$ cat config.mk
export PLATFORM = ihp-sg13g2
export DESIGN_NAME = store_narrow_flat
export DESIGN_NICKNAME = d
export VERILOG_FILES = /design/src/rtl/store_narrow_pkg.sv /design/src/rtl/store_narrow_if.sv /design/src/rtl/store_lane_merge.sv /design/src/rtl/store_narrow.sv /design/src/flat_wrapper.sv
export SDC_FILE = /design/constraint.sdc
export NUM_CORES = 1
export LEC_CHECK = 0
export BUFFER_PORTS_ARGS = -buffer_cell sg13g2_buf_2
export CAP_MARGIN = 20
export CORE_ASPECT_RATIO = 2
export CORE_MARGIN = 20
export CORE_UTILIZATION = 48
export DETAILED_ROUTE_END_ITERATION = 8
export PLACE_DENSITY = 0.75
export SKIP_CTS_REPAIR_TIMING = 1
export SLEW_MARGIN = 20
export SYNTH_ARGS = -nofsm -noshare
export SYNTH_HDL_FRONTEND = slang
export SYNTH_SLANG_ARGS = --single-unit
$ cat constraint.sdc
create_clock -name clk -period 3.2 [get_ports clk]
set_input_delay 0.48 -clock clk [delete_from_list [all_inputs] [get_ports clk]]
set_output_delay 0.48 -clock clk [all_outputs]
set_load 0.05 [all_outputs]
$ cat src/rtl/store_narrow_pkg.sv
// store_pkg: shared size codes, FSM state encodings and byte-enable helper for store_narrow
package store_pkg;
  typedef enum logic [1:0] {
    SZ_BYTE = 2'b00,
    SZ_HALF = 2'b01,
    SZ_WORD = 2'b10,
    SZ_BAD  = 2'b11
  } size_e;
  typedef enum logic [1:0] {
    ST_IDLE  = 2'b00,
    ST_READ  = 2'b01,
    ST_WRITE = 2'b10
  } state_e;
  function automatic logic [3:0] calc_be(input size_e size, input logic [1:0] lo);
    return size == SZ_BYTE ? 4'b0001 << lo :
           size == SZ_HALF ? (lo[1] ? 4'b1100 : 4'b0011) :
           size == SZ_WORD ? 4'b1111 : 4'b0000;
  endfunction
endpackage

$ cat src/rtl/store_narrow_if.sv
// store_narrow_if: store request and data-memory port bundle for store_narrow
//   request : req_valid/req_ready handshake, req_addr, req_data, req_size
//   status  : done, misalign (one-cycle pulses)
//   memory  : mem_addr, mem_wdata, mem_be, mem_we, mem_re, mem_rdata, mem_ack
//   slave modport is the store_narrow side, master is the requester/memory side
interface store_narrow_if #(parameter int ADDR_W = 32);
  logic              req_valid;
  logic              req_ready;
  logic [ADDR_W-1:0] req_addr;
  logic [31:0]       req_data;
  logic [1:0]        req_size;
  logic              done;
  logic              misalign;
  logic [ADDR_W-1:0] mem_addr;
  logic [31:0]       mem_wdata;
  logic [3:0]        mem_be;
  logic              mem_we;
  logic              mem_re;
  logic [31:0]       mem_rdata;
  logic              mem_ack;
  modport slave (
    input  req_valid, req_addr, req_data, req_size, mem_rdata, mem_ack,
    output req_ready, done, misalign, mem_addr, mem_wdata, mem_be, mem_we, mem_re
  );
  modport master (
    output req_valid, req_addr, req_data, req_size, mem_rdata, mem_ack,
    input  req_ready, done, misalign, mem_addr, mem_wdata, mem_be, mem_we, mem_re
  );
endinterface

$ cat src/rtl/store_lane_merge.sv
// store_lane_merge: places store data on little-endian byte lanes, merges into an old word, flags misalignment
//   in : size, lo (addr[1:0]), data (right-justified), old (word read back from memory)
//   out: lane_data (unused lanes 0), be, merged (store lanes over old), misalign
module store_lane_merge
  import store_pkg::*;
(
  input  size_e       size,
  input  logic [1:0]  lo,
  input  logic [31:0] data,
  input  logic [31:0] old,
  output logic [31:0] lane_data,
  output logic [3:0]  be,
  output logic [31:0] merged,
  output logic        misalign
);
  logic [31:0] mask;
  logic [31:0] bm;
  assign be        = calc_be(size, lo);
  assign mask      = size == SZ_BYTE ? 32'h0000_00ff : size == SZ_HALF ? 32'h0000_ffff : 32'hffff_ffff;
  assign lane_data = size == SZ_WORD ? data : (data & mask) << {lo, 3'b000};
  assign bm        = {{8{be[3]}}, {8{be[2]}}, {8{be[1]}}, {8{be[0]}}};
  assign merged    = (lane_data & bm) | (old & ~bm);
  assign misalign  = size == SZ_BAD || (size == SZ_HALF && lo[0]) || (size == SZ_WORD && lo != 2'b00);
endmodule

$ cat src/rtl/store_narrow.sv
// store_narrow: store lane formatter and data-memory write sequencer (direct write or read-modify-write)
//   clk, rst : clock, asynchronous active-high reset
//   bus      : store_narrow_if.slave (request handshake, done/misalign pulses, memory port)
//   DMEM_BYTE_EN_EN defined: memory honours mem_be, byte/half stores write directly with partial be
//   DMEM_BYTE_EN_EN undefined: byte/half stores read the word, merge, then write it back with be=1111
module store_narrow
  import store_pkg::*;
#(
  parameter int ADDR_W = 32
) (
  input logic            clk,
  input logic            rst,
  store_narrow_if.slave  bus
);
`ifdef DMEM_BYTE_EN_EN
  localparam bit BYTE_EN = 1'b1;
`else
  localparam bit BYTE_EN = 1'b0;
`endif
  state_e            state_q, state_d;
  logic [ADDR_W-1:0] addr_q, addr_d;
  logic [31:0]       wdata_q, wdata_d;
  logic [31:0]       data_q, data_d;
  logic [3:0]        be_q, be_d;
  size_e             size_q, size_d;
  logic [1:0]        lo_q, lo_d;
  logic              done_q, done_d;
  logic              misalign_q, misalign_d;
  logic              idle;
  size_e             m_size;
  logic [1:0]        m_lo;
  logic [31:0]       m_data;
  logic [31:0]       lane_data;
  logic [31:0]       merged;
  logic [3:0]        lane_be;
  logic              bad;
  assign idle = state_q == ST_IDLE;
  // In IDLE the merge unit classifies the incoming request; once busy it works on the captured store for the RMW merge.
  assign m_size = idle ? size_e'(bus.req_size) : size_q;
  assign m_lo   = idle ? bus.req_addr[1:0] : lo_q;
  assign m_data = idle ? bus.req_data : data_q;
  store_lane_merge u_merge (
    .size      (m_size),
    .lo        (m_lo),
    .data      (m_data),
    .old       (bus.mem_rdata),
    .lane_data (lane_data),
    .be        (lane_be),
    .merged    (merged),
    .misalign  (bad)
  );
  always_comb begin
    state_d    = state_q;
    addr_d     = addr_q;
    wdata_d    = wdata_q;
    data_d     = data_q;
    be_d       = be_q;
    size_d     = size_q;
    lo_d       = lo_q;
    done_d     = 1'b0;
    misalign_d = 1'b0;
    if (idle && bus.req_valid) begin
      if (bad) begin
        misalign_d = 1'b1;
      end else begin
        state_d = (BYTE_EN || m_size == SZ_WORD) ? ST_WRITE : ST_READ;
        addr_d  = {bus.req_addr[ADDR_W-1:2], 2'b00};
        wdata_d = lane_data;
        be_d    = BYTE_EN ? lane_be : 4'hf;
        size_d  = m_size;
        lo_d    = m_lo;
        data_d  = m_data;
      end
    end
    if (state_q == ST_READ && bus.mem_ack) begin
      state_d = ST_WRITE;
      wdata_d = merged;
    end
    if (state_q == ST_WRITE && bus.mem_ack) begin
      state_d = ST_IDLE;
      done_d  = 1'b1;
    end
  end
  always_ff @(posedge clk or posedge rst) begin
    if (rst) begin
      state_q    <= ST_IDLE;
      addr_q     <= '0;
      wdata_q    <= '0;
      data_q     <= '0;
      be_q       <= '0;
      size_q     <= SZ_BYTE;
      lo_q       <= '0;
      done_q     <= 1'b0;
      misalign_q <= 1'b0;
    end else begin
      state_q    <= state_d;
      addr_q     <= addr_d;
      wdata_q    <= wdata_d;
      data_q     <= data_d;
      be_q       <= be_d;
      size_q     <= size_d;
      lo_q       <= lo_d;
      done_q     <= done_d;
      misalign_q <= misalign_d;
    end
  end
  assign bus.req_ready = idle && !rst;
  assign bus.done      = done_q;
  assign bus.misalign  = misalign_q;
  assign bus.mem_addr  = addr_q;
  assign bus.mem_wdata = wdata_q;
  assign bus.mem_be    = be_q;
  assign bus.mem_we    = state_q == ST_WRITE;
`ifdef DMEM_BYTE_EN_EN
  assign bus.mem_re    = 1'b0;
`else
  assign bus.mem_re    = state_q == ST_READ;
`endif
endmodule

$ cat src/flat_wrapper.sv
// flat-port wrapper written by rule: the top's interface ports become plain ports
module store_narrow_flat import store_pkg::*;
#(
  parameter int ADDR_W = 32
)
  (clk, rst, bus_req_valid, bus_req_addr, bus_req_data, bus_req_size, bus_mem_rdata, bus_mem_ack, bus_req_ready, bus_done, bus_misalign, bus_mem_addr, bus_mem_wdata, bus_mem_be, bus_mem_we, bus_mem_re);
  store_narrow_if #(.ADDR_W(ADDR_W)) bus_i ();
  input logic clk;
  input logic rst;
  input wire logic [$bits(bus_i.req_valid)-1:0] bus_req_valid;
  input wire logic [$bits(bus_i.req_addr)-1:0] bus_req_addr;
  input wire logic [$bits(bus_i.req_data)-1:0] bus_req_data;
  input wire logic [$bits(bus_i.req_size)-1:0] bus_req_size;
  input wire logic [$bits(bus_i.mem_rdata)-1:0] bus_mem_rdata;
  input wire logic [$bits(bus_i.mem_ack)-1:0] bus_mem_ack;
  output wire logic [$bits(bus_i.req_ready)-1:0] bus_req_ready;
  output wire logic [$bits(bus_i.done)-1:0] bus_done;
  output wire logic [$bits(bus_i.misalign)-1:0] bus_misalign;
  output wire logic [$bits(bus_i.mem_addr)-1:0] bus_mem_addr;
  output wire logic [$bits(bus_i.mem_wdata)-1:0] bus_mem_wdata;
  output wire logic [$bits(bus_i.mem_be)-1:0] bus_mem_be;
  output wire logic [$bits(bus_i.mem_we)-1:0] bus_mem_we;
  output wire logic [$bits(bus_i.mem_re)-1:0] bus_mem_re;
  assign bus_i.req_valid = bus_req_valid;
  assign bus_i.req_addr = bus_req_addr;
  assign bus_i.req_data = bus_req_data;
  assign bus_i.req_size = bus_req_size;
  assign bus_i.mem_rdata = bus_mem_rdata;
  assign bus_i.mem_ack = bus_mem_ack;
  assign bus_req_ready = bus_i.req_ready;
  assign bus_done = bus_i.done;
  assign bus_misalign = bus_i.misalign;
  assign bus_mem_addr = bus_i.mem_addr;
  assign bus_mem_wdata = bus_i.mem_wdata;
  assign bus_mem_be = bus_i.mem_be;
  assign bus_mem_we = bus_i.mem_we;
  assign bus_mem_re = bus_i.mem_re;
  store_narrow #(.ADDR_W(ADDR_W)) u_core (.clk(clk), .rst(rst), .bus(bus_i));
endmodule
$ cat ihp-sg13g2_excerpts/config.mk
# Excerpt of ihp-sg13g2/config.mk
# A value set with ?= is a default, which the design's own settings replace.
export DONT_USE_CELLS += \
sg13g2_lgcp_1 \
sg13g2_sighold \
sg13g2_slgcp_1 \
sg13g2_dfrbp_2
export CORE_MARGIN ?= 17.5
export PLACE_DENSITY ?= 0.65
export MIN_ROUTING_LAYER    ?= Metal2
export MAX_ROUTING_LAYER    ?= Metal5
$ cat ihp-sg13g2_excerpts/tech.lef
# Excerpt of ihp-sg13g2/lef/sg13g2_tech.lef
LAYER Metal1
  TYPE ROUTING ;
  DIRECTION HORIZONTAL ;
  PITCH 0.42 ;
  WIDTH 0.16 ;
END Metal1
LAYER Metal2
  TYPE ROUTING ;
  DIRECTION VERTICAL ;
  PITCH 0.48 ;
  WIDTH 0.20 ;
END Metal2
LAYER Metal3
  TYPE ROUTING ;
  DIRECTION HORIZONTAL ;
  PITCH 0.42 ;
  WIDTH 0.20 ;
END Metal3
LAYER Metal4
  TYPE ROUTING ;
  DIRECTION VERTICAL ;
  PITCH 0.48 ;
  WIDTH 0.20 ;
END Metal4
LAYER Metal5
  TYPE ROUTING ;
  DIRECTION HORIZONTAL ;
  PITCH 0.42 ;
  WIDTH 0.20 ;
END Metal5
# Excerpt of ihp-sg13g2/lef/sg13g2_stdcell.lef
SITE CoreSite
  CLASS CORE ;
  SIZE 0.48 BY 3.78 ;
END CoreSite
$ cat ihp-sg13g2_excerpts/setRC.tcl
# Excerpt of ihp-sg13g2/setRC.tcl
# kohm/um and pF/um, for estimates until the routed wires are extracted.
set_layer_rc -layer Metal2 -resistance 2.53519E-03 -capacitance 1.69121E-04
set_layer_rc -layer Metal3 -resistance 1.54329E-03 -capacitance 1.82832E-04
set_layer_rc -layer Metal4 -resistance 6.31424E-04 -capacitance 1.66454E-04
set_layer_rc -layer Metal5 -resistance 6.84051E-04 -capacitance 8.57431E-05
set_wire_rc -signal -resistance 2.07259E-03 -capacitance 1.73072E-04
set_wire_rc -clock -resistance 2.48603E-03 -capacitance 1.44812E-04
$ cat ihp-sg13g2_excerpts/cells.lib
/* Parts of the Liberty data used for synthesis and timing (excerpt, values as in the source).
   Cells: for some kinds of gate, the type with the most instances after synthesis (run 1). It also
   covers part of the worst setup path after synthesis (run 1). Some of that path's arcs have their
   delay table, in full. Of an arc's conditions, only those that set its delay on the path are kept.
   Everything else is left out. */
/* ihp-sg13g2/lib/sg13g2_stdcell_typ_1p20V_25C.lib */
library (sg13g2_stdcell_typ_1p20V_25C) {
  delay_model : table_lookup;
  capacitive_load_unit (1,pf);
  leakage_power_unit : "1pW";
  time_unit : "1ns";
  voltage_unit : "1V";
  input_threshold_pct_fall : 50;
  input_threshold_pct_rise : 50;
  nom_temperature : 25;
  nom_voltage : 1.2;
  output_threshold_pct_fall : 50;
  output_threshold_pct_rise : 50;
  slew_lower_threshold_pct_fall : 20;
  slew_lower_threshold_pct_rise : 20;
  slew_upper_threshold_pct_fall : 80;
  slew_upper_threshold_pct_rise : 80;
  operating_conditions (sg13g2_stdcell_typ_1p20V_25C) {
    process : 1;
    temperature : 25;
    voltage : 1.2;
  }
  lu_table_template (TIMING_DELAY_7x7ds1) {
    variable_1 : input_net_transition;
    variable_2 : total_output_net_capacitance;
  }
  cell (sg13g2_a21oi_1) {
    area : 9.072;
    cell_leakage_power : 114.477;
    pin (Y) {
      direction : "output";
      function : "!((A1*A2)+B1)";
      max_capacitance : 0.3;
    }
    pin (A1) {
      direction : "input";
      capacitance : 0.00301392;
    }
    pin (A2) {
      direction : "input";
      capacitance : 0.00304949;
    }
    pin (B1) {
      direction : "input";
      capacitance : 0.00287829;
    }
  }
  cell (sg13g2_a21oi_2) {
    area : 14.5152;
    pin (Y) {
      direction : "output";
      function : "!((A1*A2)+B1)";
      max_capacitance : 0.6;
      timing () {
        related_pin : "B1";
        timing_sense : negative_unate;
        timing_type : combinational;
        when : "(A1 * !A2)";
        cell_fall (TIMING_DELAY_7x7ds1) {
          index_1 ("0.0186, 0.0966, 0.174, 0.3294, 0.6408, 1.263, 2.5074");
          index_2 ("0.001, 0.0468, 0.078, 0.1296, 0.216, 0.36, 0.6");
          values ( \
            "0.0200406, 0.0739098, 0.108519, 0.165749, 0.261548, 0.421173, 0.687107", \
            "0.0394624, 0.119988, 0.157618, 0.216028, 0.3119, 0.471491, 0.737727", \
            "0.0497939, 0.154382, 0.198627, 0.262377, 0.360806, 0.520725, 0.786384", \
            "0.0622819, 0.205823, 0.262563, 0.340039, 0.450943, 0.616969, 0.883554", \
            "0.0789811, 0.281389, 0.358929, 0.461097, 0.599113, 0.792207, 1.0768", \
            "0.099006, 0.385669, 0.496649, 0.637281, 0.824483, 1.07112, 1.41148", \
            "0.121856, 0.518817, 0.680443, 0.886036, 1.14591, 1.48727, 1.9311" \
          );
        }
      }
    }
    pin (A1) {
      direction : "input";
      capacitance : 0.00581304;
    }
    pin (A2) {
      direction : "input";
      capacitance : 0.00608028;
    }
    pin (B1) {
      direction : "input";
      capacitance : 0.00564011;
    }
  }
  cell (sg13g2_dfrbpq_1) {
    area : 48.9888;
    cell_leakage_power : 510.516;
    pin (Q) {
      direction : "output";
      function : "IQ";
      max_capacitance : 0.3;
    }
    pin (CLK) {
      direction : "input";
      capacitance : 0.00276968;
    }
    pin (D) {
      direction : "input";
      capacitance : 0.00141962;
    }
    pin (RESET_B) {
      direction : "input";
      capacitance : 0.00508666;
    }
    ff (IQ,IQN) {
      clear : "RESET_B'";
      clocked_on : "CLK";
      next_state : "D";
    }
  }
  cell (sg13g2_mux2_1) {
    area : 18.144;
    cell_leakage_power : 246.339;
    pin (X) {
      direction : "output";
      function : "(!S*A0)+(S*A1)";
      max_capacitance : 0.3;
      timing () {
        related_pin : "S";
        timing_sense : negative_unate;
        timing_type : combinational;
        when : "(A0 * !A1)";
        cell_rise (TIMING_DELAY_7x7ds1) {
          index_1 ("0.0186, 0.0966, 0.174, 0.3294, 0.6408, 1.263, 2.5074");
          index_2 ("0.001, 0.0234, 0.039, 0.0648, 0.108, 0.18, 0.3");
          values ( \
            "0.115562, 0.184804, 0.228487, 0.300162, 0.420002, 0.619189, 0.950864", \
            "0.148863, 0.218209, 0.261906, 0.333675, 0.453421, 0.652689, 0.984593", \
            "0.169573, 0.238893, 0.282511, 0.354227, 0.473924, 0.673092, 1.00505", \
            "0.198968, 0.268352, 0.312032, 0.383808, 0.503451, 0.702602, 1.03451", \
            "0.239616, 0.309238, 0.352924, 0.424786, 0.544443, 0.743686, 1.07545", \
            "0.291374, 0.361519, 0.405289, 0.477068, 0.596893, 0.796155, 1.12786", \
            "0.354329, 0.426147, 0.46997, 0.541779, 0.661602, 0.861093, 1.19323" \
          );
        }
      }
    }
    pin (A0) {
      direction : "input";
      capacitance : 0.00278055;
    }
    pin (A1) {
      direction : "input";
      capacitance : 0.00288461;
    }
    pin (S) {
      direction : "input";
      capacitance : 0.00505031;
    }
  }
  cell (sg13g2_nand2_1) {
    area : 7.2576;
    cell_leakage_power : 81.2456;
    pin (Y) {
      direction : "output";
      function : "!(A*B)";
      max_capacitance : 0.3;
    }
    pin (A) {
      direction : "input";
      capacitance : 0.00288593;
    }
    pin (B) {
      direction : "input";
      capacitance : 0.00297812;
    }
  }
  cell (sg13g2_nand4_1) {
    area : 10.8864;
    pin (Y) {
      direction : "output";
      function : "!(A*B*C*D)";
      max_capacitance : 0.3;
      timing () {
        related_pin : "C";
        timing_sense : negative_unate;
        timing_type : combinational;
        cell_fall (TIMING_DELAY_7x7ds1) {
          index_1 ("0.0186, 0.0966, 0.174, 0.3294, 0.6408, 1.263, 2.5074");
          index_2 ("0.001, 0.0234, 0.039, 0.0648, 0.108, 0.18, 0.3");
          values ( \
            "0.0791897, 0.257114, 0.379621, 0.581898, 0.920276, 1.48483, 2.42468", \
            "0.10484, 0.287102, 0.410026, 0.612881, 0.951772, 1.51633, 2.45636", \
            "0.122763, 0.31317, 0.436788, 0.639716, 0.978718, 1.5433, 2.48382", \
            "0.149237, 0.359991, 0.487556, 0.692292, 1.03187, 1.59691, 2.53813", \
            "0.184844, 0.43981, 0.57861, 0.793643, 1.13878, 1.70466, 2.64554", \
            "0.231357, 0.56474, 0.728882, 0.968928, 1.3381, 1.91894, 2.86522", \
            "0.305536, 0.750595, 0.96008, 1.24848, 1.67121, 2.30329, 3.28792" \
          );
        }
      }
    }
    pin (A) {
      direction : "input";
      capacitance : 0.00287103;
    }
    pin (B) {
      direction : "input";
      capacitance : 0.00301034;
    }
    pin (C) {
      direction : "input";
      capacitance : 0.00302907;
    }
    pin (D) {
      direction : "input";
      capacitance : 0.00299934;
    }
  }
  cell (sg13g2_o21ai_1) {
    area : 9.072;
    cell_leakage_power : 126.64;
    pin (Y) {
      direction : "output";
      function : "!((A1+A2)*B1)";
      max_capacitance : 0.3;
    }
    pin (A1) {
      direction : "input";
      capacitance : 0.00337155;
    }
    pin (A2) {
      direction : "input";
      capacitance : 0.0033406;
    }
    pin (B1) {
      direction : "input";
      capacitance : 0.00320963;
    }
  }
}
=== Use of the excerpt's cells after synthesis (run 1) ===
{| class="wikitable"
|+ Cells by type
! library cell !! number !! area of all instances (um2)
|-
| dfrbpq_1 || 103 || 5,045.8
|-
| mux2_1 || 103 || 1,868.8
|-
| o21ai_1 || 53 || 480.8
|-
| nand2_1 || 43 || 312.1
|-
| a21oi_1 || 22 || 199.6
|-
| nand4_1 || 3 || 32.7
|-
| a21oi_2 || 1 || 14.5
|-
| other types (20) || 220 || 2,381.6
|-
| total || 548 || 10,335.9
|}

=== Worst setup path after synthesis (run 1), arc by arc ===
OpenSTA, ideal clock, no wires.

* Kind: input to register
* Input arrival: 0.4800 ns

{| class="wikitable"
|+ Arcs
! library cell !! pins !! transitions !! input transition (ns) !! output load (pF) !! arc delay (ns)
|-
| buf_2 || A -> X || fall -> fall || 0.0000 || 0.0198 || 0.0776
|-
| nor4_1 || A -> Y || fall -> rise || 0.0425 || 0.0085 || 0.2127
|-
| a21oi_2 || B1 -> Y || rise -> fall || 0.2037 || 0.0235 || 0.1073
|-
| nand2_1 || A -> Y || fall -> rise || 0.0923 || 0.0061 || 0.0619
|-
| nand4_1 || C -> Y || rise -> fall || 0.0492 || 0.0036 || 0.1097
|-
| buf_4 || A -> X || fall -> fall || 0.0817 || 0.1196 || 0.1726
|-
| buf_16 || A -> X || fall -> fall || 0.1034 || 0.0500 || 0.1112
|-
| mux2_1 || S -> X || fall -> rise || 0.0281 || 0.0014 || 0.1209
|}

* Arrival time: 1.4538 ns
* Required time: 3.0792 ns
* Setup slack: 1.6254 ns

==> results of run 1 <==
[per-stage QoR]
step                      std cells  cell area, um2  hold WS, ns  power, mW  worst slack (ns)
after floorplan                 549           10300        0.298       5.01             0.740
after global placement          728           11600        0.272       5.58             0.923
after detailed placement        728           11600        0.277       5.68             0.823
after CTS                       754           12400        0.286       6.82             0.819
after global routing            754           12400        0.300       7.12             0.531
final                           754           12400        0.284       6.80             0.798
[area by class of cell]
| cell class | count | share of cell area |
|---|---|---|
| flip-flops and latches | 103 | 0.407 |
| clock buffers | 17 | 0.0604 |
| inverters | 7 | 0.00307 |
| repair buffers | 232 | 0.161 |
| tie cells | 2 | 0.00117 |
| clock inverters | 9 | 0.00395 |
| multi-input cells | 384 | 0.364 |
[cells in the final DEF (no fill, tap or decap), drive strengths merged, types with 3 or more instances in the layout]
cell    instances
a21o           13
a21oi          23
a221oi         10
a22oi          20
and2           12
and3            8
buf           249
dfrbpq        103
inv            16
mux2          103
nand2          43
nand2b         19
nand3          27
nand4           3
nor2           16
nor2b          13
nor3            9
nor4            7
o21ai          53
or2             3
[worst max-delay path, stage by stage (launching register included)]
cell      delay [ns]
dfrbpq_1        0.25
or2_1           0.21
buf_1           0.21
buf_1           0.21
a21oi_2         0.19
nand2_1         0.09
nand4_1         0.44
buf_1           0.28
buf_1           0.22
mux2_1          0.18
[logic make-up after synthesis]
| family | count (synthesis) | synth area share |
|---|---|---|
| DFF | 103 | 0.488 |
| buffers and inverters | 60 | 0.0746 |
| and+or+nand+nor | 162 | 0.137 |
| other | 1 | 0.000702 |
| muxes | 103 | 0.181 |
| AOI/OAI and AO/OA | 119 | 0.118 |
[worst paths after layout]
kind                            slack (ns)  depth (start not counted)                     start                       end
worst max-delay path                  0.80                          9         u_core.state_q[1]   u_core.bus.mem_addr[29]
worst min-delay path                  0.28                          2  u_core.bus.mem_wdata[21]  u_core.bus.mem_wdata[21]
worst max register to register        0.80                          9         u_core.state_q[1]   u_core.bus.mem_addr[29]
worst min register to register        0.28                          2  u_core.bus.mem_wdata[21]  u_core.bus.mem_wdata[21]
max in group asynchronous             1.96                          5                       rst         u_core.data_q[12]
min in group asynchronous             0.52                          2                       rst   u_core.bus.mem_addr[20]
[registers in the layout, indices dropped and copies added (netlist names)]
register	cells
u_core.bus.mem_wdata	32
u_core.state_q	2
u_core.data_q	32
u_core.bus.misalign	1
u_core.bus.mem_be	1
u_core.size_q	2
u_core.bus.mem_addr	30
u_core.bus.done	1
u_core.lo_q	2
[power by group]
| part | internal, mW | total (mW) | switching (mW) |
|---|---|---|---|
| clock network | 0.757 | 1.13 | 0.371 |
| logic | 1.13 | 2.88 | 1.75 |
| registers | 2.57 | 2.78 | 0.218 |
[metal layers]
layer / track usage / up-vias
Metal5: 0 / -
Metal4: 0.0110 / 2
Metal3: 0.139 / 230
Metal2: 0.248 / 2279
Metal1: - / 2432
==> qor.csv, run 1 <==
metric;value;unit
synth.ff_latch_count;103;
cts_buffer_depth;2;
syn_area;0.0103;mm2
post-route-period-util;0.751;
syn2layout_area_growth;20.0;%
grtUsageTotal;0.0966;
peakVddDrop;5.79;mV
worst-setup-path-type;reg -> reg;
dieHeight;248;um
worst-path-max-fanout;8;
drc;0;
layout.nets;849;
utilization;0.589;
max_freq;416;MHz
yosys-top-cells-count;dfrbpq_1 (103), mux2_1 (103), o21ai_1 (53);
antenna_found_initial;0;
synth_area_leaders;dfrbpq_1 (49%), mux2_1 (18%), o21ai_1 (4.7%);
grt.overflow.total;0;
cts_htree_levels;4;
core-area;0.0211;mm2
slew_headroom;0.794;
synth.distinct_cells;27;
clk-insertion-delay-late;0.30;ns
drt-metal2-wl;12.5;mm
fillCellCount;1140;
fin_crit;2.40;ns
setup_viol;0;
drt_iter0_drc;401;
violations;fanout limit;
wl_metal4;1.99;mm
cp-start-kind;flop;
cp-end-kind;flop;
ys_seq_area_frac;0.488;
drv_fanout;1;
dr_wl_metal3;10.5;mm
yosysWarnings;1;
status;finished, violations left;
drive_above_1_share;0.256;
synth_top_area_share;0.488;
vias;4943;
die-area;0.0356;mm2
clock_sinks;103;
finalHoldViolCount;0;
cts_buffers;17;
wl_per_cell;33.2;um
drtPass1Iterations;4;
arrival;2.58;ns
cts_tree;built;
grt_pass1_vias;5020;
rsz0062_at_grt;no;
place.gp.congestion;0.583;
tap_cells;0;
power_density;548;mW/mm2
tightestPinTransition;0.518;ns
seq_area;0.00505;mm2
start_util;0.491;
grt_pass1_wl;37.2;mm
rows;54;
antenna_left;0;
grt_max_degree;17;
n_antenna_cell;0;
cp.required;3.37;ns
max_cap_viol_count;0;
top_layer_used;Metal5;
synth_flop_cell;dfrbpq_1;
cts_root_buf;buf_8;
synthCells;548;
power.leakage;622;nW
yosys.area.top_type;dfrbpq_1;
clk_pin_slew;0.03;ns
slew_violations;0;
dieWidth;144;um
clock_skew;0.0129;ns
routed_via_density;6.56;
dp_hpwl;21.1;mm
multi_input_area;0.00451;mm2
fin_tns_setup;0;ns
hp-class;reg -> reg;
io_pins;175;
postSynthAreaPerCell;18.9;um2
io_buffers;172;
finalWirelength;25.0;mm
Power figures use the tool's default switching activity.
==> inputs of run 2 (changes only) <==
PLACE_DENSITY = 0.78   (was 0.75)
clock period = 2.1 ns   (was 3.2 ns; I/O delays follow)
==> run 2 against run 1 <==
Net effect: the flow still finishes with violations (fanout limit); sequential power increased by 52%; clock power up 53%; combinational power grew 55%; register-to-register slack lost 0.57 ns; critical path depth stayed put; die area unchanged; clock skew down 0.0048 ns; cell count rose by 2.1%.
==> qor.csv, run 2 (synthesis gave the netlist of run 1 again) <==
metric;value;unit;change
status;finished, violations left;;
violations;fanout limit;;
fin_tns_setup;0;ns;unchanged
utilization;0.596;;+0.00715
max_freq;534;MHz;+28%
antenna_left;0;;unchanged
clk-insertion-delay-late;0.30;ns;about the same
drc;0;;unchanged
rows;54;;unchanged
power_frac_clock;0.166;;about the same
finalHoldViolCount;0;;unchanged
cp-end-kind;flop;;
grt_max_degree;17;;unchanged
fin_area;0.0126;mm2;+1.2%
combPwrFrac;0.429;;+0.005
clock_skew;0.00806;ns;-0.00485 ns
seq_power_share;0.406;;-0.004
io_buffers;172;;unchanged
tap_cells;0;;unchanged
dpl_cell_area;0.0118;mm2;+1.3%
fin_crit;1.87;ns;-0.529 ns
start_util;0.491;;unchanged
worst-setup-path-type;reg -> reg;;
p_switching;3.59;mW;+53%
slew_headroom;0.838;;+0.0448
layout.nets;865;;+1.9%
grt_pass1_wl;37.3;mm;+0.31%
cp.required;2.26;ns;-1.11 ns
final_common_cell;buf_2;;
core-area;0.0211;mm2;unchanged
totalPowerFinal;10.4;mW;+53%
cts_htree_levels;4;;unchanged
grt.overflow.total;0;;unchanged
slew_violations;0;;unchanged
tightestPinTransition;0.406;ns;-0.112 ns
dieWidth;144;um;unchanged
drv_fanout;1;;unchanged
slowest_delay;0.26;ns;-0.18 ns
path_delay_family;simple AND/OR/NAND/NOR gates;;
post-route-period-util;0.892;;+0.141
routed_via_density;6.57;;+0.24%
cpMaxStageDelayCell;nor2b_1;;
vias;5060;;+2.4%
finalWirelength;25.1;mm;+0.21%
layout_common_cells;buf_2 (180), mux2_1 (103), dfrbpq_1 (103);;
wl_per_cell;32.5;um;-1.9%
cts_root_buf;buf_8;;
dp_hpwl;21.0;mm;-0.56%
grt_pass1_vias;5077;;+1.1%
die-area;0.0356;mm2;unchanged
internal-power;6.84;mW;+54%
clk_pin_slew;0.03;ns;about the same
clock_sinks;103;;unchanged
place.gp.congestion;0.577;;-0.94%
drt_iter0_drc;293;;-27%
drtPass1Iterations;4;;unchanged
dieHeight;248;um;unchanged
path_cells;or2_1, buf_1, buf_2, buf_1, mux2_1, nor2_1, nor2b_1, nor3_1, o21ai_1;;
n_antenna_cell;0;;unchanged
cp-start-kind;flop;;
max_cap_viol_count;0;;unchanged
rsz0062_at_grt;no;;
antenna_found_initial;0;;unchanged
cts_buffer_depth;2;;unchanged
drive_above_1_share;0.264;;+0.00767
cts_buffers;17;;unchanged
power.leakage;627;nW;+0.72%
power_density;831;mW/mm2;+52%
setup_viol;0;;unchanged
peakVddDrop;10.1;mV;+75%
worst-path-max-fanout;8;;unchanged
place_ws;0.281;ns;-0.542 ns
hp-class;in -> reg;;
syn2layout_area_growth;21.5;%;
grtUsageTotal;0.0963;;-0.000341
cts_tree;built;;
p_sw_frac;0.345;;about the same
arrival;2.03;ns;-0.55 ns
setup_ws;0.227;ns;-0.571 ns
io_pins;175;;unchanged
cp_num_buf_inv;3;;-1
cpMostUsedCell;buf_1;;
==> run 2: worst reg2reg max path, stage by stage (launching register included) <==
cell and delay [ns]:
dfrbpq_1 0.24, or2_1 0.18, buf_1 0.19, buf_2 0.15, buf_1 0.14, mux2_1 0.25, nor2_1 0.08, nor2b_1 0.26
nor3_1 0.12, o21ai_1 0.13
==> run 2: cell type report <==
type / count / area [um2]
Multi-Input combinational cell: 384 / 4510
Timing Repair Buffer: 248 / 2150
Clock buffer: 17 / 749
Tie cell: 2 / 14.5
Sequential cell: 103 / 5050
Inverter: 7 / 39.9
Clock inverter: 9 / 49.0
Fill cell: 1072 / 8510
==> run 2: path summary, 6_finish.rpt <==
path / to / cells past startpoint / from / slack, ns
worst max-delay path: u_core.bus.mem_wdata[14] / 9 / u_core.state_q[0] / 0.23
worst min-delay path: u_core.bus.done / 2 / bus_mem_ack / 0.20
worst max register to register: u_core.bus.mem_wdata[14] / 9 / u_core.state_q[0] / 0.23
worst min register to register: u_core.bus.mem_wdata[9] / 2 / u_core.bus.mem_wdata[9] / 0.28
max in group asynchronous: u_core.bus.mem_addr[3] / 5 / rst / 1.16
min in group asynchronous: u_core.data_q[17] / 2 / rst / 0.29
==> run 2: power groups by stage <==
stage	logic (mW)	registers, mW	clock network, mW
after floorplan	2.59	5.03	0
after CTS	4.46	4.24	1.76
after global placement	4.34	4.21	0
after global routing	4.77	4.31	1.83
after detailed placement	4.44	4.26	0
final	4.47	4.23	1.73
==> run 2: layer usage <==
metal | vias up | global-route usage | wire length (um)
Metal1 | 2464 | - | -
Metal2 | 2363 | 0.253 | 13000
Metal3 | 229 | 0.134 | 10200
Metal4 | 4 | 0.0105 | 1830
Metal5 | - | 0 | 5
==> run 2: per-stage QoR <==
| step | hold WS, ns | instances |
|---|---|---|
| floorplan | 0.298 | 549 |
| finish | 0.198 | 770 |
| global route | 0.178 | 770 |
| global placement | 0.270 | 744 |
| CTS | 0.181 | 770 |
| detailed placement | 0.276 | 744 |
==> inputs of run 3 (changes only) <==
CORE_UTILIZATION = 49   (was 48)
GPL_TIMING_DRIVEN = 0   (was not set)
PLACE_DENSITY = 0.79   (was 0.78)
==> run 3 against run 2 <==
Net effect: the flow still finishes with violations (fanout limit); cell area is 4.2% higher; critical path depth up 2; total power is 3.7% higher; largest power group unchanged.
==> qor.csv, run 3 (synthesis gave the netlist of run 1 again) <==
metric;value;unit;change
totalPowerFinal;10.8;mW;+3.7%
cts_tree;built;;
layout.nets;892;;+3.1%
path_delay_family;buffers and inverters;;
path_cells;or2_1, buf_4, mux2_1, buf_4, buf_1, o21ai_1, nand4_1, buf_4, buf_16, buf_1, mux2_1;;
cts_buffer_depth;2;;unchanged
reg2reg_slack;0.14;ns;-0.09 ns
slowest_delay;0.22;ns;-0.04 ns
place_ws;-0.0168;ns;-0.298 ns
internal-power;7.08;mW;+3.6%
rsz0062_at_grt;no;;
hp-start;bus_req_valid;;
tap_cells;0;;unchanged
hp-class;in -> reg;;
clk_pin_slew;0.03;ns;about the same
setup_ws;0.137;ns;-0.0895 ns
dieHeight;245;um;-0.86%
routed_via_density;6.59;;+0.30%
cp-start-kind;flop;;
antenna_found_initial;0;;unchanged
seq_power_share;0.389;;-0.017
n_antenna_cell;0;;unchanged
power_frac_clock;0.160;;-0.006
tightestPinTransition;0.285;ns;-0.121 ns
slew_headroom;0.886;;+0.0482
io_pins;175;;unchanged
cp_num_buf_inv;6;;+3
grt_pass1_wl;39.3;mm;+5.5%
clk-insertion-delay-late;0.30;ns;about the same
die-area;0.0350;mm2;-1.6%
drc;0;;unchanged
wl_per_cell;33.7;um;+3.4%
p_switching;3.74;mW;+4.0%
dieWidth;143;um;-0.74%
clock_sinks;103;;unchanged
core-area;0.0205;mm2;-2.8%
post-route-period-util;0.935;;+0.0426
vias;5253;;+3.8%
fin_crit;1.96;ns;+0.0895 ns
grtUsageTotal;0.105;;+0.00877
layout_common_cells;buf_2 (199), mux2_1 (103), dfrbpq_1 (103);;
finalHoldViolCount;0;;unchanged
final_common_cell;buf_2;;
hold_end;u_core.bus.misalign;;
worst-path-max-fanout;8;;unchanged
finalWirelength;26.8;mm;+7.0%
grt_pass1_vias;5325;;+4.9%
antenna_left;0;;unchanged
dp_hpwl;22.5;mm;+7.2%
start_util;0.505;;+0.0140
worst-setup-path-type;reg -> reg;;
drtPass1Iterations;4;;unchanged
r2r_cells;11;;+2
cts_htree_levels;4;;unchanged
drt_iter0_drc;357;;+22%
cp-end-kind;flop;;
place.gp.congestion;0.571;;-1.1%
worstReg2RegStart;u_core.state_q[1];;
power.leakage;562;nW;-10%
io_buffers;169;;-1.7%
max_freq;509;MHz;-4.6%
cts_root_buf;buf_8;;
cp.depth;11;;+2
cts_buffers;17;;unchanged
rows;53;;-1.9%
holdPathStages;3;;+1
syn2layout_area_growth;26.6;%;
peakVddDrop;8.26;mV;-18%
power_density;827;mW/mm2;-0.45%
drv_fanout;1;;unchanged
drive_above_1_share;0.292;;+0.0287
cpMaxStageDelayCell;dfrbpq_1;;
clock_skew;0.0112;ns;+0.00314 ns
status;finished, violations left;;
cpMostUsedCell;buf_4;;
setup_viol;0;;unchanged
p_sw_frac;0.345;;+0.000876
max_cap_viol_count;0;;unchanged
cp.required;2.28;ns;+0.02 ns
violations;fanout limit;;
arrival;2.14;ns;+0.11 ns
grt_max_degree;17;;unchanged
combPwrFrac;0.451;;+0.022
slew_violations;0;;unchanged
grt.overflow.total;0;;unchanged
worst_r2r_endpoint;u_core.data_q[5];;
[run 3: cell count changes in the layout (fill, tap and decap cells not counted), sizes merged]
cell / previous run / this run
buf: 265 / 292
[run 3: metal layers]
layer   track usage  routed length (um)
Metal2        0.265               13300
Metal3        0.149               11100
Metal4       0.0190                2410
Metal5            0                  22
[run 3: layout make-up]
class | instances | area (um2)
Fill cell | 1017 | 7390
Sequential cell | 103 | 5050
Multi-Input combinational cell | 384 | 4520
Timing Repair Buffer | 222 | 1930
Clock buffer | 17 | 749
Buffer | 53 | 733
Clock inverter | 9 | 49.0
Inverter | 7 | 39.9
Tie cell | 2 | 14.5
[run 3: stage by stage]
step	cells	hold WS (ns)	instance area, um2	utilization	setup TNS (ns)
2_1_floorplan	549	0.298	10300	-	0
3_3_place_gp	718	0.271	11900	0.580	0
3_5_place_dp	770	0.277	12300	0.598	-0.0381
4_1_cts	796	0.189	13100	0.637	0
5_1_grt	797	0.163	13100	0.639	0
6_report	797	0.193	13100	0.639	0
[run 3: power groups by stage]
stage	registers [mW]	clock network (mW)	logic, mW
global route	4.28	1.82	5.19
floorplan	5.03	0	2.59
detailed placement	4.22	0	4.83
CTS	4.22	1.75	4.84
global placement	4.20	0	4.56
finish	4.21	1.73	4.88
[run 3: worst reg2reg max path, stage delays in order, from the launching register on]
cell and delay [ns]:
dfrbpq_1 0.22, or2_1 0.10, buf_4 0.12, mux2_1 0.18, buf_4 0.08, buf_1 0.15, o21ai_1 0.16, nand4_1 0.14
buf_4 0.19, buf_16 0.11, buf_1 0.19, mux2_1 0.18
[run 3: worst max-delay path by stage]
stage,startpoint,endpoint
finish,u_core.state_q[1],u_core.data_q[5]
global route,u_core.state_q[1],u_core.bus.mem_addr[21]
CTS,u_core.state_q[1],u_core.data_q[28]
detailed placement,bus_req_addr[1],u_core.bus.mem_wdata[9]
global placement,rst,u_core.data_q[13]
floorplan,rst,u_core.bus.done
